## config.mk

```make
export PLATFORM = asap7
export DESIGN_NAME = servo_ramp_ctrl
export DESIGN_NICKNAME = d
export VERILOG_FILES = /design/src/rtl/servo_pkg.sv /design/src/rtl/servo_frame_timer.sv /design/src/rtl/servo_ramp_ctrl.sv
export SDC_FILE = /design/constraint.sdc
export NUM_CORES = 1
export LEC_CHECK = 0
export ABC_AREA = 0
export BUFFER_PORTS_ARGS = -buffer_cell BUFx4_ASAP7_75t_R
export CAP_MARGIN = 5
export CORE_AREA = 1 1 19.6 19.8
export CORNER = WC
export CTS_BUF_LIST = BUFx16f_ASAP7_75t_R
export DETAILED_ROUTE_END_ITERATION = 10
export DIE_AREA = 0 0 20.6 20.8
export PLACE_DENSITY = 0.92
export REMOVE_ABC_BUFFERS = 1
export SYNTH_ARGS = -nofsm -noshare
export SYNTH_HDL_FRONTEND = slang
export SYNTH_HIERARCHICAL = 1
export SYNTH_MINIMUM_KEEP_SIZE = 0
export SYNTH_SLANG_ARGS = --single-unit
```

## constraint.sdc

```tcl
# times in ps, capacitances in fF
create_clock -name clock_clk -period 1170 [get_ports clock_clk]
set_input_delay 292.5 -clock clock_clk [delete_from_list [all_inputs] [get_ports clock_clk]]
set_output_delay 292.5 -clock clock_clk [all_outputs]
set_load 1 [all_outputs]
```

## src/rtl/servo_pkg.sv

```systemverilog
// Shared constants, state encoding and range helper for the servo ramp controller.
package servo_pkg;

    localparam int unsigned DEF_FRAME_CYCLES = 2000000;
    localparam int unsigned DEF_MIN_PULSE    = 50000;
    localparam int unsigned DEF_MAX_PULSE    = 100000;
    localparam int unsigned DEF_RESET_PULSE  = 75000;

    localparam int unsigned PULSE_W = 32;
    localparam int unsigned STEP_W  = 16;

    typedef enum logic {
        IDLE = 1'b0,
        RAMP = 1'b1
    } servo_state_e;

    function automatic logic [PULSE_W-1:0] clamp(
        input logic [PULSE_W-1:0] value,
        input logic [PULSE_W-1:0] lo,
        input logic [PULSE_W-1:0] hi
    );
        if (value < lo) begin
            return lo;
        end else if (value > hi) begin
            return hi;
        end
        return value;
    endfunction

endpackage

```

## src/rtl/servo_frame_timer.sv

```systemverilog
// Free-running PWM frame counter; frame_start is high for the whole last cycle of each frame.
module servo_frame_timer
    import servo_pkg::*;
#(
    parameter int unsigned FRAME_CYCLES = DEF_FRAME_CYCLES
) (
    input  logic clock_clk,
    input  logic reset,
    output logic frame_start,
    output logic last_next_c
);

    localparam int unsigned CW = (FRAME_CYCLES > 1) ? $clog2(FRAME_CYCLES) : 1;
    localparam logic [CW-1:0] LAST = CW'(FRAME_CYCLES - 1);

    logic [CW-1:0] count_q;
    logic [CW-1:0] count_nxt_c;

    // Look one count ahead so the strobe can be registered yet land on the boundary cycle.
    always_comb begin
        count_nxt_c = (count_q == LAST) ? '0 : count_q + CW'(1);
        last_next_c = (count_nxt_c == LAST);
    end

    always_ff @(posedge clock_clk or posedge reset) begin
        if (reset) begin
            count_q     <= '0;
            frame_start <= 1'b0;
        end else begin
            count_q     <= count_nxt_c;
            frame_start <= last_next_c;
        end
    end

endmodule

```

## src/rtl/servo_ramp_ctrl.sv

```systemverilog
// Slew-limited servo position controller: clamps commanded targets and steps pulse_time
// toward them by at most step_size per PWM frame, updating only on frame boundaries.
module servo_ramp_ctrl
    import servo_pkg::*;
#(
    parameter int unsigned FRAME_CYCLES = DEF_FRAME_CYCLES,
    parameter int unsigned MIN_PULSE    = DEF_MIN_PULSE,
    parameter int unsigned MAX_PULSE    = DEF_MAX_PULSE,
    parameter int unsigned RESET_PULSE  = DEF_RESET_PULSE
) (
    input  logic        clock_clk,
    input  logic        reset,
    input  logic        enable,
    input  logic        cmd_valid,
    output logic        cmd_ready,
    input  logic [31:0] cmd_target,
    input  logic [15:0] step_size,
    output logic [31:0] pulse_time,
    output logic        frame_start,
    output logic        busy,
    output logic        done
);

    localparam logic [PULSE_W-1:0] MIN_P   = PULSE_W'(MIN_PULSE);
    localparam logic [PULSE_W-1:0] MAX_P   = PULSE_W'(MAX_PULSE);
    localparam logic [PULSE_W-1:0] RESET_P = PULSE_W'(RESET_PULSE);

    servo_state_e         state_q;
    logic [PULSE_W-1:0]   target_q;
    logic [PULSE_W-1:0]   pos_q;

    logic                 last_next_c;
    logic                 cmd_fire_c;
    logic                 step_now_c;
    logic                 reach_c;
    logic [PULSE_W-1:0]   clamped_c;
    logic signed [PULSE_W:0] diff_c;
    logic [PULSE_W:0]     mag_c;
    logic [PULSE_W-1:0]   pos_step_c;
    logic [PULSE_W-1:0]   pos_nxt_c;

    servo_frame_timer #(
        .FRAME_CYCLES(FRAME_CYCLES)
    ) u_frame_timer (
        .clock_clk  (clock_clk),
        .reset      (reset),
        .frame_start(frame_start),
        .last_next_c(last_next_c)
    );

    // Step arithmetic; frame_start doubles as the boundary-cycle indicator.
    always_comb begin
        clamped_c  = clamp(cmd_target, MIN_P, MAX_P);
        cmd_fire_c = cmd_valid && cmd_ready;
        diff_c     = $signed({1'b0, target_q}) - $signed({1'b0, pos_q});
        mag_c      = diff_c[PULSE_W] ? $unsigned(-diff_c) : $unsigned(diff_c);
        reach_c    = (step_size == '0) || (mag_c <= (PULSE_W+1)'(step_size));
        if (reach_c) begin
            pos_step_c = target_q;
        end else if (diff_c[PULSE_W]) begin
            pos_step_c = pos_q - PULSE_W'(step_size);
        end else begin
            pos_step_c = pos_q + PULSE_W'(step_size);
        end
        step_now_c = frame_start && enable && (state_q == RAMP);
        pos_nxt_c  = step_now_c ? pos_step_c : pos_q;
    end

    always_ff @(posedge clock_clk or posedge reset) begin
        if (reset) begin
            state_q    <= IDLE;
            target_q   <= RESET_P;
            pos_q      <= RESET_P;
            pulse_time <= RESET_P;
            cmd_ready  <= 1'b1;
            busy       <= 1'b0;
            done       <= 1'b0;
        end else begin
            cmd_ready  <= !last_next_c;
            done       <= 1'b0;
            pos_q      <= pos_nxt_c;
            // A limp servo sees zero width; the position register itself holds.
            pulse_time <= enable ? pos_nxt_c : '0;
            if (step_now_c) begin
                if (reach_c) begin
                    state_q <= IDLE;
                    busy    <= 1'b0;
                    done    <= 1'b1;
                end
            end else if (cmd_fire_c) begin
                target_q <= clamped_c;
                if ((state_q == IDLE) && (clamped_c != pos_q)) begin
                    state_q <= RAMP;
                    busy    <= 1'b1;
                end
            end
        end
    end

endmodule
```

* Word-level counts from Yosys, hierarchy flattened
Index checks and enable logic that the tools add are counted.
Storage, ports and cells: register bits after elaboration 121, bits of input ports 52, output and inout bits 36, word-level logic and storage cells 50
Operators by class: $add $sub $neg 5, $lt $le $gt $ge 3, equality and inequality tests 4, muxes and demuxes 17, bitwise logic cells 2, reduce and logical (&&, ||, !) cells 11
Operators by type and width (number):
- two-way mux 32 bit | 7
- equality test 21 bit (second input constant) | 2
- <= comparator 33 x 16 -> 1 bit | 1
- two-way mux 33 bit | 1
- negator 33 bit | 1
- subtractor 32 x 32 -> 33 bit | 1
- adder 32 x 16 -> 32 bit | 1
- greater-than comparator 32 x 17 -> 1 bit (second input constant) | 1
- less-than comparator 32 x 16 -> 1 bit (second input constant) | 1
- != test 32 bit | 1
- subtractor 32 x 16 -> 32 bit | 1
- adder 21 x 1 -> 21 bit (second input constant) | 1
- two-way mux 21 bit | 1
- logical NOT 16 bit | 1
- two-way mux 1 bit | 8
- logical AND 1 bit | 4
- nonzero test 2 bit | 2
- AND reduction 3 bit | 1
- != test 2 x 1 -> 1 bit (second input constant) | 1
- inverter 1 bit | 2
- AND reduction 2 bit | 1
- logical NOT 1 bit | 1
- logical OR 1 bit | 1

* Longest topological paths before layout
Gate-level depths: netlist of run 1.
depth in word-level cells 9, mapped depth 25, gate-level depth less buffers 19

* Modules after synthesis
The synthesis of run 1 kept the hierarchy.
By module, submodules not included:
- servo_ramp_ctrl | times used 1, cells each 1468, area each 177.307 µm², sequential area each 31.843 µm²
- servo_frame_timer | times used 1, cells each 102, area each 16.723 µm², sequential area each 8.340 µm²

* Least setup slack after synthesis of run 1
Ideal clock, no wire load.
path kind input to register, start in step_size[3], end reg pulse_time[30], setup time 33.3 ps, data arrival time 1158.9 ps, required time 1136.7 ps, slack -22.2 ps, stages on the path 18, buffers on the path 4, path through BUFx2 -> OR5x1 -> OR5x1 -> BUFx2 -> OR5x1 -> BUFx2 -> NOR2x1 -> OR3x1 -> XNOR2x2 -> AND2x2 -> NAND2x1 -> OA211x2 -> OA211x2 -> OR4x1 -> AND2x2 -> XNOR2x2 -> AO32x1 -> BUFx2
On the way: longest elaborated chain between the ends 5, elaborated cells between the ends (all ways) 9, those cells by class 2 x add/sub; 1 x order compare; 4 x mux; 2 x reduce/logical
Ends and longest elaborated chain:
- start, declared | RTL line servo_ramp_ctrl.sv:17 | input logic [15:0] step_size,
- adder 32 x 16 -> 32 bit (tied with other cells) | RTL line servo_ramp_ctrl.sv:63 | pos_step_c = pos_q + PULSE_W'(step_size);
- two-way mux 32 bit / logical OR 1 bit (equally long branches) | RTL line servo_ramp_ctrl.sv:60, servo_ramp_ctrl.sv:57
- two-way mux 32 bit (*) | RTL line servo_ramp_ctrl.sv:58 | if (reach_c) begin
- two-way mux 32 bit (*) | RTL line servo_ramp_ctrl.sv:66 | pos_nxt_c = step_now_c ? pos_step_c : pos_q;
- two-way mux 32 bit (*) | RTL line servo_ramp_ctrl.sv:83 | pulse_time <= enable ? pos_nxt_c : '0;
- end signal, assigned | RTL line servo_ramp_ctrl.sv:83
- end, declared | RTL line servo_ramp_ctrl.sv:18 | output logic [31:0] pulse_time,
Mark *: on every way between the ends. The rest lies on a longest branch, timed or not. A chain may end at the register's enable or synchronous reset.

* Worst setup path in the final report of run 1
start reg pos_q[0], end reg pulse_time[31]
On the way: longest elaborated chain between the ends 8, elaborated cells between the ends (all ways) 11, those cells by class 4 x add/sub; 1 x order compare; 5 x mux; 1 x reduce/logical
Ends and longest elaborated chain:
- start, declared | RTL line servo_ramp_ctrl.sv:30 | logic [PULSE_W-1:0] pos_q;
- start signal, assigned | RTL line servo_ramp_ctrl.sv:81 | pos_q <= pos_nxt_c;
- subtractor 32 x 32 -> 33 bit | RTL line servo_ramp_ctrl.sv:55 | diff_c = $signed({1'b0, target_q}) - $signed({1'b0, pos_q});
- negator 33 bit | RTL line servo_ramp_ctrl.sv:56 | mag_c = diff_c[PULSE_W] ? $unsigned(-diff_c) : $unsigned(diff_c);
- two-way mux 33 bit | RTL line servo_ramp_ctrl.sv:56
- <= comparator 33 x 16 -> 1 bit | RTL line servo_ramp_ctrl.sv:57 | reach_c = (step_size == '0) || (mag_c <= (PULSE_W+1)'(step_size));
- logical OR 1 bit | RTL line servo_ramp_ctrl.sv:57
- two-way mux 32 bit (*) | RTL line servo_ramp_ctrl.sv:58
- two-way mux 32 bit (*) | RTL line servo_ramp_ctrl.sv:66
- two-way mux 32 bit (*) | RTL line servo_ramp_ctrl.sv:83
Marks and branches as above.

==> results.toml, run 1 <==
[setup_path]
worstPathCellList = "INVx1, NAND2x1, FAx1, BUFx3, XNOR2x2, XNOR2x2, OR2x2, AO211x2, AO211x2, AO211x2, OR5x1, OR5x1, AND2x2, OR5x1, AND5x2, AND2x4, AO32x2, BUFx6f, OR4x1, NAND3x1"
critPathMaxFanout = 5
crit_type = "flop to flop"
slowest_stage = "OR5x1"
cp_slowest_stage_delay_ps = 99
path_delay_family = "simple AND/OR/NAND/NOR gates"
cp-start-kind = "flop"
worst_setup_path_end_kind = "flop"
cp.arrival_ps = 1188
required_ps = 1204
reg2reg_setup_slack_ps = 17
path_buf_inv = 3

[hold_path]
worstHoldPathType = "flop to flop"

[sta]
period_needed_ps = 1153
hold_viol = 0
holdWs_ps = 94.5
fin_ws_ps = 16.7
period_share = 0.986
setup_viol_count_final = 0
worst_pin_slew_ps = 262
fin_setup_tns_ps = 0
slew_headroom = 0.180
finClkSkew_ps = 7.66
clock.fmax_mhz = 867
slew_violations = 0

[die]
die_x_um = 20.6
die_y_um = 20.8
core-area_um2 = 345
rows = 69
initial_core_util = 0.562
ios = 88
dieArea_um2 = 428

[cts]
cts_buffers = 9
clockBufferDepth = 2
root_buffer = "BUFx16f"
clkLatencyLatePin_ps = 73
clkTransAtPathRegs_ps = 19
cts_tree = "built"
cts_htree_levels = 3
cts.sinks = 106

[layout]
final_util = 0.626
drive_above_1_share = 0.374
antennaDiodeCount = 0
final_common_cell = "INVx1"
fillCellCount = 1568
final_nets = 1831
syn_to_final_growth_pct = 11.2
layout_common_cells = "INVx1 (138), AND3x1 (109), DFFASRHQNx1 (106), TIEHIx1 (106)"

[global_route]
grt.overflow.total = 0
first_global_vias = 14700
grt_pass1_wl_um = 7670
gr-usage-all-layers = 0.139
grt_max_degree = 56

[routing]
drt_iter0_drc = 586
routed_wl_um = 5150
num_vias = 17200
dr.pass1.iters = 4
ant_nets = 0
routedWlPerCell_um = 2.68
drc_errors = 0
via_per_inst = 8.94

[synthesis]
ys_types = 53
syn_area_um2 = 194
yosysSeqAreaShare = 0.207
ys_async_sr_fraction = 1.00
synth-seq-cells = 106
yosys_warnings = 33
syn_avg_cell_area_um2 = 0.124
synth_ff_type = "DFFASRHQNx1"
synth_cells = 1570

[power]
swShare = 0.339
seq_power_share = 0.287
p_clk_frac = 0.438
total_power_w = 0.000180
p_sw_w = 0.0000610
p_per_area_nw_per_um2 = 834
pwr-share-comb = 0.275
peakVddDrop_mv = 0.795
p_int_w = 0.000116
leakagePower_nw = 2790

[job]
cap_violations = 0

[place]
gp_congestion = 0.661
pre_cts_slack_ps = -18.3
post-dp-hpwl_um = 4040
io_buffers = 87

[outcome]
status = "finished, final reports clean"
[stage by stage]
step | cell area [um2] | std cells
after global placement | 210 | 1884
final | 216 | 1920
after global routing | 216 | 1920
after CTS | 214 | 1903
after detailed placement | 210 | 1884
after floorplan | 190 | 1573
[cell usage after synthesis, drive strengths merged, types with 29 or more instances]
master | n | area share
DFFASRHQN | 106 | 0.21
AO21 | 106 | 0.048
AOI21 | 29 | 0.017
AO221 | 32 | 0.024
OR2 | 32 | 0.015
INV | 140 | 0.032
XNOR2 | 108 | 0.089
NAND2 | 99 | 0.045
AND3 | 114 | 0.052
AND4 | 56 | 0.030
NOR2 | 31 | 0.014
AND2 | 103 | 0.047
OR4 | 31 | 0.016
BUF | 101 | 0.044
OAI21 | 35 | 0.021
OR3 | 94 | 0.042
OA21 | 65 | 0.034
OA211 | 46 | 0.028
[cells by family after synthesis]
family / after synthesis / synth area share
compound gates: 454 / 0.295
buf+inv: 241 / 0.0753
xor+xnor: 134 / 0.111
flops: 106 / 0.207
fa+ha+maj: 11 / 0.00819
simple gates: 622 / 0.303
other cells: 2 / 0.000451
[state kept, by name, summed over array words and instances, names as in the netlist]
name and flops:
pulse_time 32, done 1, target_q 17, pos_q 32, state_q 1, u_frame_timer/frame_start 1, cmd_ready 1, u_frame_timer/count_q 21
[layer usage]
layer / GRT usage / vias up / wire length, um / part of all wire
M7: 0 / - / 0 / 0
M6: 0 / 0 / 4 / 0.00078
M5: 0.0395 / 8 / 226 / 0.044
M4: 0.0318 / 251 / 768 / 0.15
M3: 0.311 / 1806 / 2710 / 0.53
M2: 0.286 / 9034 / 1440 / 0.28
M1: - / 6064 / - / -
[area by class of cell]
type	count	area [um2]	area share
Clock buffer	9	2.89	0.0134
Clock inverter	7	0.846	0.00392
Inverter	140	6.18	0.0286
Multi-Input combinational cell	1221	140	0.647
Sequential cell	106	40.2	0.186
Tap cell	138	4.02	0.0186
Tie cell	106	4.64	0.0215
Timing Repair Buffer	193	17.4	0.0804
[power groups by stage]
| stage | Sequential [W] | Clock [W] | Combinational [W] |
|---|---|---|---|
| finish | 0.0000516 | 0.0000788 | 0.0000496 |
| global route | 0.0000516 | 0.0000814 | 0.0000510 |
| CTS | 0.0000516 | 0.0000789 | 0.0000485 |
| detailed placement | 0.0000526 | 0 | 0.0000483 |
| global placement | 0.0000526 | 0 | 0.0000477 |
| floorplan | 0.0000527 | 0 | 0.0000361 |
[worst register-to-register path: stages (launching register included)]
cell and delay (ps):
DFFASRHQNx1 97, INVx1 31, NAND2x1 23, FAx1 63, BUFx3 50, XNOR2x2 54
XNOR2x2 43, OR2x2 39, AO211x2 41, AO211x2 43, AO211x2 39, OR5x1 82
OR5x1 100, AND2x2 48, OR5x1 69, AND5x2 44, AND2x4 34, AO32x2 71
BUFx6f 39, OR4x1 73, NAND3x1 34
[path summary, 6_finish.rpt]
path / cells past startpoint / to / start
setup / recovery: 20 / pulse_time[31]$_DFF_PP0_ / pos_q[0]$_DFF_PP0_
hold / removal: 1 / state_q$_DFFE_PP0P_ / state_q$_DFFE_PP0P_
setup reg to reg: 20 / pulse_time[31]$_DFF_PP0_ / pos_q[0]$_DFF_PP0_
hold reg to reg: 1 / state_q$_DFFE_PP0P_ / state_q$_DFFE_PP0P_
max in group asynchronous: 3 / pulse_time[6]$_DFF_PP1_ / reset
min in group asynchronous: 2 / target_q[15]$_DFFE_PP0P_ / reset
[repair_timing]
action	CTS	global route
cloned	0	3
resized for setup	4	21
setup endpoints to repair	50	62
pin swaps	2	14
hold buffers	0	0
setup buffers	3	14
endpoints found under the hold margin	0	0
(Power assumes the default switching activity.)
==> run 2: changes to the inputs <==
- ABC_AREA: 0 -> 1
- CORE_AREA: 1 1 19.6 19.8 -> 1 1 19.4 19.6
- DIE_AREA: 0 0 20.6 20.8 -> 0 0 20.4 20.6
- PLACE_DENSITY: 0.92 -> 0.91
==> run 2 against run 1 <==
Effect of this change: setup slack better by 58 ps; via count down 21%; area after synthesis down 2.6%; register-to-register slack better by 58 ps; wire length down 25%; cell count down 0.31%; critical path depth up 4; flip-flop and latch count unchanged; utilization down 1.5 points; sequential power up 12%; design area down 4.6%.
==> results.toml, run 2 <==
[setup_path]
cpMostUsedCell = "AOI21x1"
path_buf_inv = 3
reg2reg_to = "pulse_time[13]$_DFF_PP1_"
path_delay_family = "compound AO/OA/AOI/OAI gates"
cp.arrival_ps = 1123
cp-start-kind = "flop"
required_ps = 1197
r2r-start = "target_q[0]$_DFFE_PP0P_"
critPathMaxFanout = 31
slowest_stage = "DFFASRHQNx1"
cp_slowest_stage_delay_ps = 129
worstPathCellList = "NAND2x2, FAx1, AOI21x1, OAI21x1, OAI21x1, AOI21x1, OAI21x1, BUFx5, NOR2x1, XOR2x2, NOR2x1, AOI21x1, AND2x2, NAND2x2, NOR2x1, NAND2x1, NOR2x1, NAND3x1, OAI21x1, INVx2, AOI21x1, BUFx6f, NAND2x1, AOI21x1"
worst_setup_path_end_kind = "flop"
reg2reg_setup_slack_ps = 74
crit_type = "flop to flop"
crit_cells = 24
reg2reg_depth = 24

[cts]
cts_htree_levels = 3
clkTransAtPathRegs_ps = 20
cts_tree = "built"
cts_buffers = 9
cts.sinks = 106
root_buffer = "BUFx16f"
cts-resized-gates = 0
clkLatencyLatePin_ps = 71
clockBufferDepth = 2
cts_setup_buffers = 0
hold_buffers = 0

[routing]
num_vias = 13600
wl_m2_um = 1270
dr.pass1.iters = 4
drc_errors = 0
via_per_inst = 7.09
m3_length_um = 2070
ant_nets = 0
routed_wl_um = 3880
routedWlPerCell_um = 2.03
drt_iter0_drc = 270
wl_m4_um = 476

[sta]
slew_headroom = 0.257
finClkSkew_ps = 7.45
worst_pin_slew_ps = 238
slew_violations = 0
fin_ws_ps = 74.3
fin_setup_tns_ps = 0
period_share = 0.936
setup_viol_count_final = 0
hold_viol = 0
period_needed_ps = 1096
clock.fmax_mhz = 913
rsz0062_at_grt = "no"

[global_route]
grt_pass1_wl_um = 6240
grt.overflow.total = 0
first_global_vias = 12700
gr-usage-all-layers = 0.114
grt_max_degree = 53

[synthesis]
yosysSeqAreaShare = 0.213
synth_cells = 1598
ys_types = 45
yosys_warnings = 33
ys_top_cells_by_count = "NAND2x1 (252), INVx1 (237), NOR2x1 (217)"
synth_most_common_cell = "NAND2x1"
syn_avg_cell_area_um2 = 0.118
syn_area_um2 = 189
synth_ff_type = "DFFASRHQNx1"
netlist.area_leader.share = 0.213
synth_top_area_cell = "DFFASRHQNx1"
synth-seq-cells = 106
ys_top_cells_by_area = "DFFASRHQNx1 (21%), NAND2x1 (12%), NOR2x1 (10%)"
ys_async_sr_fraction = 1.00

[layout]
antennaDiodeCount = 0
fin_area_um2 = 206
stdcell_count = 1914
fillCellCount = 1555
syn_to_final_growth_pct = 8.98
drive_above_1_share = 0.237
final_nets = 1827
layout_common_cells = "NAND2x1 (252), INVx1 (237), NOR2x1 (217), AOI21x1 (143)"
final_common_cell = "NAND2x1"
reg_top3 = "pos_q (32), pulse_time (32), u_frame_timer/count_q (21)"

[power]
pwr-share-comb = 0.217
p_sw_w = 0.0000561
p_int_w = 0.000115
leakagePower_nw = 2570
p_clk_frac = 0.448
swShare = 0.324
seq_power_share = 0.334
p_per_area_nw_per_um2 = 842
peakVddDrop_mv = 0.713

[die]
rows = 68
die_x_um = 20.4
die_y_um = 20.6
initial_core_util = 0.560
ios = 88
core-area_um2 = 337
dieArea_um2 = 420

[place]
post_dp_cell_area_um2 = 202
io_buffers = 87
gp_congestion = 0.618
post-dp-hpwl_um = 3300
pre_cts_slack_ps = 38.1
place_inst = 1898

[hold_path]
worstHoldPathType = "flop to flop"
hold_path_depth = 1
worstHoldStart = "state_q$_DFFE_PP0P_"
hold_path_end = "state_q$_DFFE_PP0P_"

[job]
cap_violations = 0

[outcome]
status = "finished, final reports clean"
-- run 2: cell types whose count changed in the layout (fill, tap and decap cells not counted), moves of 73 or more --
cell / change
AOI21x1: +114
BUFx2: -73
INVx1: +99
NAND2x1: +154
NOR2x1: +186
OR3x1: -84
XNOR2x2: -86
XOR2x2: +78
-- run 2: cells by family after synthesis --
logic type      after synthesis  share of synthesized area
other cells                   2                   0.000463
simple gates                726                      0.384
flops                       106                      0.213
buf+inv                     301                     0.0917
fa+ha+maj                    11                    0.00841
xor+xnor                    131                      0.112
compound gates              321                      0.191
-- run 2: metal layers --
layer,part of all wire,track usage
M2,0.33,0.260
M5,0.018,0.0188
M6,0,0
M3,0.53,0.247
M7,0,0
M4,0.12,0.0258
-- run 2: worst reg2reg max path, delay by kind of cell (launching register included) --
family | cells | stage delay [ps]
buffers and inverters | 3 | 178
adder cells (fa/ha/maj) | 1 | 54
XOR/XNOR | 1 | 58
flip-flops | 1 | 129
AND/OR/NAND/NOR | 10 | 282
AO/OA/AOI/OAI | 9 | 350
-- run 2: cell type report --
type / count / area [um2] / area share
multi-input combinational: 1189 / 131 / 0.638
timing repair buffer: 105 / 10.5 / 0.0508
tie: 106 / 4.64 / 0.0225
clock buffer: 9 / 2.89 / 0.0140
inverter: 256 / 11.6 / 0.0566
sequential: 106 / 40.2 / 0.195
tap: 136 / 3.97 / 0.0193
clock inverter: 7 / 0.773 / 0.00375
-- run 2: power by group through the flow --
stage	registers (W)	clock network, W	logic, W
after floorplan	0.0000591	0	0.0000281
after detailed placement	0.0000591	0	0.0000373
after global placement	0.0000591	0	0.0000369
after global routing	0.0000580	0.0000804	0.0000393
final	0.0000580	0.0000777	0.0000377
after CTS	0.0000580	0.0000778	0.0000374
-- run 2: worst max path at each step --
| stage | to | slack (ps) | startpoint |
|---|---|---|---|
| floorplan | pos_q[0]$_DFF_PP0_ | -174 | pos_q[1]$_DFF_PP0_ |
| global placement | pulse_time[25]$_DFF_PP0_ | 58 | step_size[0] |
| detailed placement | pulse_time[25]$_DFF_PP0_ | 38 | step_size[0] |
| CTS | pulse_time[13]$_DFF_PP1_ | 93 | target_q[0]$_DFFE_PP0P_ |
| global route | pulse_time[12]$_DFF_PP0_ | 53 | target_q[0]$_DFFE_PP0P_ |
| finish | pulse_time[13]$_DFF_PP1_ | 74 | target_q[0]$_DFFE_PP0P_ |
-- run 2: metrics by stage --
stage / hold slack [ps] / utilization / total power, W
after floorplan: 83.5 / - / 0.0000871
after global placement: 87.2 / 0.600 / 0.0000960
after detailed placement: 87.8 / 0.600 / 0.0000964
after CTS: 87.8 / 0.611 / 0.000173
after global routing: 90.5 / 0.611 / 0.000178
final: 88.2 / 0.611 / 0.000173
